[src/rtl/program_counter_pkg.sv]
// ---------------------------------------------------------------------------
// program_counter_pkg
// Shared processor constants for the Troy WideWord fetch stage.
//   PC_WIDTH : width of a program counter in bits
//   PC_INCR  : byte distance to the next sequential instruction word
//   PC_RESET : program counter value after reset
//   pc_t     : program counter type, bit 0 is the MSB
// ---------------------------------------------------------------------------
package program_counter_pkg;

   localparam int unsigned PC_WIDTH = 32;
   localparam int unsigned PC_INCR  = 4;
   localparam logic [0:PC_WIDTH-1] PC_RESET = 32'h0;

   typedef logic [0:PC_WIDTH-1] pc_t;

endpackage : program_counter_pkg

[src/rtl/program_counter.sv]
// ---------------------------------------------------------------------------
// program_counter
// Next-PC register for the fetch stage. Each rising clock edge it registers
// cur_pc + INCR, or RESET_PC while rst is high. The surrounding datapath
// feeds next_pc back in as cur_pc, so the pair forms the sequential fetch
// counter; branch selection happens upstream on cur_pc.
//
// Ports:
//   clk     : system clock, all state changes on the rising edge
//   rst     : synchronous active-high reset, wins over cur_pc
//   cur_pc  : current program counter, bit 0 is the MSB
//   next_pc : registered next program counter, bit 0 is the MSB
// ---------------------------------------------------------------------------
module program_counter
   import program_counter_pkg::*;
#(
   parameter int unsigned       WIDTH    = PC_WIDTH,
   parameter int unsigned       INCR     = PC_INCR,
   parameter logic [0:WIDTH-1]  RESET_PC = WIDTH'(PC_RESET)
) (
   input  logic               clk,
   input  logic               rst,
   input  logic [0:WIDTH-1]   cur_pc,
   output logic [0:WIDTH-1]   next_pc
);

   // Increment sized to the PC so the sum stays WIDTH bits wide and the
   // carry-out is simply dropped (modulo 2^WIDTH wrap).
   localparam logic [0:WIDTH-1] INCR_W = WIDTH'(INCR);

   // The only state in the block: next_pc is driven straight from this
   // register, so cur_pc never reaches the output combinationally and the
   // output holds between edges no matter how cur_pc moves.
   always_ff @(posedge clk) begin
      if (rst) begin
         next_pc <= RESET_PC;
      end else begin
         next_pc <= cur_pc + INCR_W;
      end
   end

endmodule : program_counter

[config.mk]
export PLATFORM = ihp-sg13g2
export DESIGN_NAME = program_counter
export DESIGN_NICKNAME = d
export VERILOG_FILES = /design/src/rtl/program_counter_pkg.sv /design/src/rtl/program_counter.sv
export SDC_FILE = /design/constraint.sdc
export NUM_CORES = 1
export LEC_CHECK = 0
export ABC_AREA = 1
export BUFFER_PORTS_ARGS = -buffer_cell sg13g2_buf_4
export CAP_MARGIN = 10
export CORE_AREA = 25 25 103 106
export DETAILED_ROUTE_END_ITERATION = 16
export DIE_AREA = 0 0 128 131
export PLACE_DENSITY = 0.73
export SLEW_MARGIN = 30
export SYNTH_ARGS = -nofsm -noshare
export SYNTH_HDL_FRONTEND = slang
export SYNTH_SLANG_ARGS = --single-unit
[constraint.sdc]
create_clock -name clk -period 1.9 [get_ports clk]
set_input_delay 0.095 -clock clk [delete_from_list [all_inputs] [get_ports clk]]
set_output_delay 0.095 -clock clk [all_outputs]
set_load 0.02 [all_outputs]
**After elaboration in Yosys (flattened, before gate mapping)**

Index checks and enable logic that the tools add are counted.

- Input bits: 34
- Bits in read-only memories: 0
- Latch bits: 0
- Bits in registers: 32
- Logic and storage cells: 2
- Bits in writable memories: 0
- Memories: 0
- Output and inout port bits: 32

- Shift operators: 0
- Divide/modulo/power cells: 0
- Reductions and logical operators: 0
- Multipliers: 0
- Bitwise gates (word level): 0
- Add/sub/neg operators: 1
- Mux-type cells: 0
- Equal/unequal tests: 0
- Order comparisons: 0

Operators with widths:

| cell | count |
|---|---|
| 32-bit by 3-bit adder with 32-bit output (second input constant) | 1 |

**Depth between registers and ports, before layout**

Gate-level depths: netlist (run 1).

- Depth in word-level cells: 1
- Mapped depth: 14

**Worst setup path before layout (run 1)**

No wires, ideal clock.

- Path type: input -> register
- From: in cur_pc[28] in the netlist's numbering
- To: reg next_pc[0] in the netlist's numbering
- Arrival time: 1,793 ps
- Stages: 13
- Required time: 1,781 ps
- Path slack: -12 ps
- Buffers on the path: 0
- Cell sequence: nand2_2 -> nor3_2 -> nand4_1 -> nor3_2 -> nand4_1 -> nor3_2 -> nand4_1 -> nor3_2 -> nand4_1 -> nor3_2 -> nand3_1 -> nand2b_2 -> nor2b_2

- Cells in the longest elaborated chain, start to end: 1

RTL lines:

| what | RTL line | source |
|---|---|---|
| from (decl) | program_counter.sv:23 | `input logic [0:WIDTH-1] cur_pc,` |
| 32-bit by 3-bit adder with 32-bit output | program_counter.sv:38 | `next_pc <= cur_pc + INCR_W;` |
| to (signal assigned) | program_counter.sv:38 |  |
| to (decl) | program_counter.sv:24 | `output logic [0:WIDTH-1] next_pc` |

No other way between the ends.
A chain may end at the register's enable or synchronous reset.

**Final worst setup path (run 1)**

Same ends and word-level chain as after synthesis.

==> results of run 1 <==
==> worst max-delay path, stage by stage <==
cell      delay [ps]
buf_4             70
nand2_2           60
nor3_2            90
nand4_1          150
nor3_2           120
nand4_1          150
nor3_2           110
nand4_1          150
nor3_2           110
nand4_1          150
nor3_2           180
nand3_1          160
nand2b_2          50
nor2b_2           90
==> Yosys cell counts <==
master / instances / share of area (%)
dfrbpq_1: 32 / 61
buf_1: 3 / 0.84
nor2b_1: 2 / 0.70
nor3_1: 25 / 8.8
tiehi: 1 / 0.28
nand2b_2: 1 / 0.56
inv_1: 26 / 5.5
nor2_1: 34 / 9.5
nand2_2: 2 / 0.84
nand2_1: 11 / 3.1
a21oi_1: 2 / 0.70
nor2b_2: 2 / 0.98
and3_1: 1 / 0.49
nand3_1: 1 / 0.35
nand4_1: 5 / 2.1
nor3_2: 6 / 3.8
o21ai_1: 1 / 0.35
inv_8: 1 / 0.70
==> per-stage QoR <==
| stage | power, µW | std cells | TNS (ps) | util, % | cell area, µm² |
|---|---|---|---|---|---|
| after floorplan | 1020 | 187 | -11.9 | - | 2820 |
| after CTS | 1430 | 270 | 0 | 64.5 | 3960 |
| final | 1420 | 270 | 0 | 64.5 | 3960 |
| after detailed placement | 1120 | 261 | 0 | 62.3 | 3820 |
| after global routing | 1480 | 270 | 0 | 64.5 | 3960 |
| after global placement | 1110 | 261 | 0 | 62.3 | 3820 |
==> placed cells by master (no fill, tap or decap), drive strengths merged <==
cell / Yosys / final
nand2: 13 / 13
nor2: 34 / 34
dfrbpq: 32 / 32
tiehi: 1 / 32
nor2b: 4 / 4
a21oi: 2 / 2
and3: 1 / 1
nand2b: 1 / 1
nor3: 31 / 31
nand3: 1 / 1
o21ai: 1 / 1
inv: 27 / 27
nand4: 5 / 5
buf: 3 / 86
==> worst max path at each step <==
stage               start         end  cells after the start
2_1_floorplan  cur_pc[28]  next_pc[0]                     13
3_3_place_gp   cur_pc[28]  next_pc[0]                     14
3_5_place_dp   cur_pc[28]  next_pc[0]                     14
4_1_cts        cur_pc[28]  next_pc[0]                     14
5_1_grt        cur_pc[28]  next_pc[0]                     14
6_report       cur_pc[28]  next_pc[0]                     14
==> kinds of logic after synthesis <==
family                 share of synthesized area (%)
AO/OA/AOI/OAI                                   1.05
AND/OR/NAND/NOR                                 31.2
buffers and inverters                           7.00
flip-flops                                      60.5
other                                          0.280
==> area by class of cell <==
cell class,count,share of cell area [%]
sequential,32,39.6
timing repair buffer,77,26.1
multi-input combinational,93,21.1
tie,32,5.87
inverter,27,4.04
clock buffer,9,3.30
==> report_power, final <==
group	switching, µW	internal [µW]
clock	143	172
combinational	72.4	82.4
sequential	6.40	945
==> layer usage <==
layer,vias up,global-route usage (%),share of wire [%]
Metal1,722,-,-
Metal2,507,13.0,59
Metal3,19,6.92,40
Metal4,0,0,1.7
Metal5,-,0,0
==> results.toml, run 1 <==
[status]
outcome = "complete, no violations"

[hold_path]
min_to = "next_pc[29]"
hold_depth = 2
hold_path.class = "in -> reg"
worstHoldStart = "cur_pc[29]"

[timing]
setup_viol = 0
drv_fanout = 0
drv_slew = 0
hold_violations = 0
setup_slack_ps = 261
min_period_ps = 1640
tightest_slew_ps = 181
relSlewSlack_pct = 92.8
fmax_mhz = 610
hold_slack_ps = 20.8
fin_crit_sh_pct = 86.3
rsz0062_at_grt = "false"

[floorplan]
die_h_um = 131
die_w_um = 128
num_rows = 21
die-area_um2 = 16800
io_pins = 66
tap-cell-count = 0
core_um2 = 6130
start_util_pct = 42.2

[critical_path]
cp-start-kind = "input pin"
critPathMaxFanout = 5
cp-end-kind = "flip-flop"
worstPathRequired_ps = 2000
worstSetupPathType = "in -> reg"
arrival_ps = 1740

[clocking]
postCtsSetupRepairBufs = 0
cts_buffers = 9
clk_pin_slew_ps = 40
cts-root-buf = "buf_4"
cts_sinks = 32
cts_tree = "done"
ctsResizeCount = 0
cts_buffer_depth = 2
ctsHoldBuffers = 0
h-tree-depth = 3

[final_layout]
regMostFlops = "next_pc"
area_growth_pct = 52.7
nets = 306
largest_reg_flops = 32
n_antenna_cell = 0
post_route_cells_drive_above_1_share_pct = 31.9
fill_cells = 337
seq_area_um2 = 1570
multi_input_area_um2 = 835
top_regs = "next_pc: 32 flops"

[drt]
route.metal3.wl_um = 2230
wl_metal2_um = 3300
antenna_left = 0
wl_metal4_um = 95
avgViaCountPerCell = 4.62
drt_iter0_drc = 71
post-route-drc-count = 0
num_vias = 1248
post_drt_wl_per_cell_um = 20.9
firstDrtPassIters = 4
wirelength_um = 5630

[power_and_ir_drop]
cellPowerDensity_nw_per_um2 = 359
leakagePower_uw = 0.160
irDropWorstVdd_v = 0.00236

[global_route]
overflow = 0
first_global_vias = 1249
grt_start_max_net_pins = 9
grt_usage_pct = 4.82
antenna_found_initial = 0
grt_pass1_wl_um = 8320

[yosys]
synth.avg_cell_area_um2 = 16.6
synthCells = 156
synth_area_um2 = 2590
synth-seq-cells = 32
ys.warnings.count = 1
ys_types = 18
ys_seq_area_share_pct = 60.5

[flow_run]
drv_cap = 0

[placed_design]
pre_cts_ws_ps = 17.0
place_congestion = 0.528
dp_hpwl_um = 4870
io_buffers = 65
Power figures use the tool's default switching activity.
==> run 2, diff against run 1 <==
Settings changed: CORE_AREA 25 25 103 106 to 20 20 98 101, DIE_AREA 0 0 128 131 to 0 0 118 121.
==> results.toml, run 2 (synthesis gave the netlist of run 1 again) <==
[status]
outcome = "complete, no violations"

[critical_path]
critPathMaxFanout = 5
worstSetupPathType = "in -> reg"
cp-end-kind = "flip-flop"
worstPathRequired_ps = 2000
cp-start-kind = "input pin"
arrival_ps = 1840

[drt]
wirelength_um = 5190
wl_metal2_um = 3030
antenna_left = 0
route.metal3.wl_um = 2150
wl_metal4_um = 10
post-route-drc-count = 0
num_vias = 1233
firstDrtPassIters = 4
avgViaCountPerCell = 4.57
post_drt_wl_per_cell_um = 19.2
drt_iter0_drc = 69

[timing]
fmax_mhz = 576
rsz0062_at_grt = "false"
relSlewSlack_pct = 92.7
drv_fanout = 0
setup_viol = 0
fin_crit_sh_pct = 91.4
tightest_slew_ps = 184
drv_slew = 0
min_period_ps = 1740
hold_violations = 0
setup_slack_ps = 163

[clocking]
clk_pin_slew_ps = 40
cts_buffers = 9
cts-root-buf = "buf_4"
cts_buffer_depth = 2
ctsResizeCount = 0
h-tree-depth = 3
cts_sinks = 32
cts_tree = "done"

[final_layout]
nets = 306
n_antenna_cell = 0
area_growth_pct = 53.0
final_cell_mix = "buf_4, nor2_1, dfrbpq_1, tiehi, inv_1"
largest_reg_flops = 32
top_regs = "next_pc: 32 flops"
layout.cells.non_filler = 270
fill_cells = 309
post-route-util_pct = 67.4
mostFrequentLayoutCell = "buf_4"
post_route_cells_drive_above_1_share_pct = 31.9
regMostFlops = "next_pc"

[flow_run]
drv_cap = 0

[floorplan]
die_h_um = 121
num_rows = 20
die-area_um2 = 14300
die_w_um = 118
io_pins = 66
core_um2 = 5880
tap-cell-count = 0
start_util_pct = 44.1

[hold_path]
hold_path.class = "in -> reg"
worstHoldStart = "rst"
hold_depth = 2
min_to = "next_pc[29]"

[global_route]
grt_start_max_net_pins = 9
grt_usage_pct = 5.46
overflow = 0
first_global_vias = 1301
grt_pass1_wl_um = 8010
antenna_found_initial = 0

[power_and_ir_drop]
total_power_uw = 1420
cellPowerDensity_nw_per_um2 = 359
leakagePower_uw = 0.145
irDropWorstVdd_v = 0.00516

[placed_design]
io_buffers = 65
pre_cts_ws_ps = -80.6
dp_hpwl_um = 4480
placed_cells = 260
place_congestion = 0.509
==> run 2: changes by cell type in the layout (fill, tap and decap cells not counted), sizes merged <==
cell / previous run / this run
buf: 86 / 85
dlygate4sd3: 0 / 1
==> run 2: how the worst max path moves through the flow <==
stage | from | end | slack, ps | cells past startpoint
finish | cur_pc[28] | next_pc[0] | 160 | 14
global placement | cur_pc[28] | next_pc[0] | 7 | 14
CTS | cur_pc[29] | next_pc[0] | 150 | 14
detailed placement | cur_pc[29] | next_pc[0] | -80 | 14
global route | cur_pc[29] | next_pc[0] | 5 | 14
floorplan | cur_pc[28] | next_pc[0] | -10 | 13
==> run 2: power breakdown <==
group          internal, µW  switching (µW)
Clock                   173             144
Combinational          83.4            71.2
Sequential              945            6.42
Total                  1200             222
==> run 2: area by class of cell <==
type	count	area, µm²	area share, %
clock buffers	9	131	3.30
inverters	27	160	4.03
multi-input cells	93	835	21.1
flip-flops and latches	32	1570	39.5
tie cells	32	232	5.86
repair buffers	77	1040	26.2
==> run 2: through the flow <==
stage               setup TNS, ps  hold slack, ps  instance area (µm²)
floorplan                   -11.9             151                 2820
global placement                0             248                 3820
detailed placement           -222             242                 3820
CTS                             0            11.1                 3950
global route                    0            9.78                 3960
finish                          0            25.7                 3960
==> run 2: critical path, stage by stage <==
cell and delay [ps]:
buf_4 70, nand2_2 60, nor3_2 90, nand4_1 180, nor3_2 120, nand4_1 160, nor3_2 110, nand4_1 150
nor3_2 120, nand4_1 190, nor3_2 190, nand3_1 160, nand2b_2 50, nor2b_2 90
==> run 2: routing by layer <==
layer / GRT usage, % / up-vias / part of all wire, %
Metal1: - / 719 / -
Metal2: 14.9 / 510 / 58
Metal3: 7.98 / 4 / 41
Metal4: 0 / 0 / 0.19
Metal5: 0 / - / 0
==> run 2: timing repair <==
action,in CTS,in global routing
setup endpoints to repair,0,0
setup buffers,0,0
endpoints found under the hold margin,0,1
hold buffers,0,1
==> run 3, diff against run 2 <==
Settings changed: CORE_AREA 20 20 98 101 to 20 20 92 95, DIE_AREA 0 0 118 121 to 0 0 112 115, PLACE_DENSITY 0.73 to 0.81.
Clock period 1.9 ns to 2.21 ns, I/O delays scaled along.
==> results.toml, run 3 (synthesis gave the netlist of run 1 again) <==
[status]
outcome = "complete, no violations"

[final_layout]
layout.cells.non_filler = 266
area_growth_pct = 51.5
largest_reg_flops = 32
regMostFlops = "next_pc"
mostFrequentLayoutCell = "buf_4"
top_regs = "next_pc: 32 flops"
fill_cells = 245
n_antenna_cell = 0
nets = 302
post_route_cells_drive_above_1_share_pct = 32.3
final_cell_mix = "buf_4, nor2_1, dfrbpq_1, tiehi, inv_1"
final_area_um2 = 3930

[drt]
avgViaCountPerCell = 4.58
num_vias = 1218
drt_iter0_drc = 53
firstDrtPassIters = 4
post_drt_wl_per_cell_um = 19.5
wirelength_um = 5200
post-route-drc-count = 0
antenna_left = 0

[critical_path]
slowest_stage = "nand4_1"
cp-start-kind = "input pin"
arrival_ps = 2150
path_common_cell = "nor3_2"
worstSetupPathType = "in -> reg"
worst-path-buf-inv = 1
cp_slowest_stage_delay_ps = 240
crit_chain = "buf_4, nand2_2, nor3_2, nand4_1, nor3_2, nand4_1, nor3_2, nand4_1, nor3_2, nand4_1, nor3_2, nand3_1, nand2b_2, nor2b_2"
critPathMaxFanout = 5
cp-end-kind = "flip-flop"
worstPathRequired_ps = 2310
critPathTopFamily = "simple AND/OR/NAND/NOR gates"

[clocking]
postCtsSetupRepairBufs = 0
ctsResizeCount = 0
cts_buffer_depth = 2
cts_tree = "done"
cts-root-buf = "buf_4"
cts_sinks = 32
ctsHoldBuffers = 0
cts_buffers = 9
clk_pin_slew_ps = 40
h-tree-depth = 3

[placed_design]
dp_hpwl_um = 4380
place_area_um2 = 3780
placed_cells = 255
place_congestion = 0.520
io_buffers = 65

[timing]
drv_fanout = 0
tightest_slew_ps = 206
setup-tns-final_ps = 0
hold_violations = 0
hold_slack_ps = 37.0
drv_slew = 0
fmax_mhz = 487
relSlewSlack_pct = 91.8
fin_crit_sh_pct = 92.9
min_period_ps = 2050
setup_viol = 0

[floorplan]
die_h_um = 115
num_rows = 19
start_util_pct = 50.4
io_pins = 66
core_um2 = 5140
die-area_um2 = 12900
tap-cell-count = 0
die_w_um = 112

[flow_run]
drv_cap = 0

[power_and_ir_drop]
p_int_uw = 1030
irDropWorstVdd_v = 0.00141
cellPowerDensity_nw_per_um2 = 310
leakagePower_uw = 0.101
pwr-share-seq_pct = 67.1
switching_power_uw = 187
switching_share_pct = 15.4
p_clk_share_pct = 22.0
p_comb_share_pct = 10.9

[global_route]
first_global_vias = 1261
grt_usage_pct = 5.76
grt_pass1_wl_um = 7520
antenna_found_initial = 0
grt_start_max_net_pins = 9
overflow = 0

[hold_path]
hold_path.class = "in -> reg"
## run 3: cell types whose count changed in the layout (fill, tap and decap cells not counted), sizes merged
cell	before	now
dlygate4sd3	1	0
buf	85	82
## run 3: worst paths after layout
kind,from,end,depth (start not counted)
worst max-delay path,cur_pc[28],next_pc[0],14
worst min-delay path,cur_pc[29],next_pc[29],2
## run 3: routing by layer
metal	vias up	wire length [µm]	global-route usage (%)
Metal5	-	0	0
Metal4	0	49	0
Metal3	16	2050	8.34
Metal2	497	3100	15.8
Metal1	705	-	-
## run 3: power by group through the flow
| stage | logic [µW] | clock network (µW) | registers, µW |
|---|---|---|---|
| finish | 133 | 268 | 818 |
| global route | 143 | 302 | 818 |
| detailed placement | 133 | 0 | 825 |
| floorplan | 33.2 | 0 | 842 |
| CTS | 133 | 278 | 818 |
| global placement | 132 | 0 | 824 |
## run 3: final cells by class
cell class                 instances  area [µm²]  area share (%)
timing repair buffer              73        1000            25.5
clock buffer                       9         131            3.33
inverter                          27         160            4.07
multi-input combinational         93         835            21.3
tie                               32         232            5.91
sequential                        32        1570            39.9
## run 3: per-stage QoR
step	util (%)	setup WS [ps]	total power, µW
2_1_floorplan	-	283	875
3_3_place_gp	73.6	140	956
3_5_place_dp	73.6	4.57	958
4_1_cts	76.2	235	1230
5_1_grt	76.4	-7.63	1260
6_report	76.4	157	1220
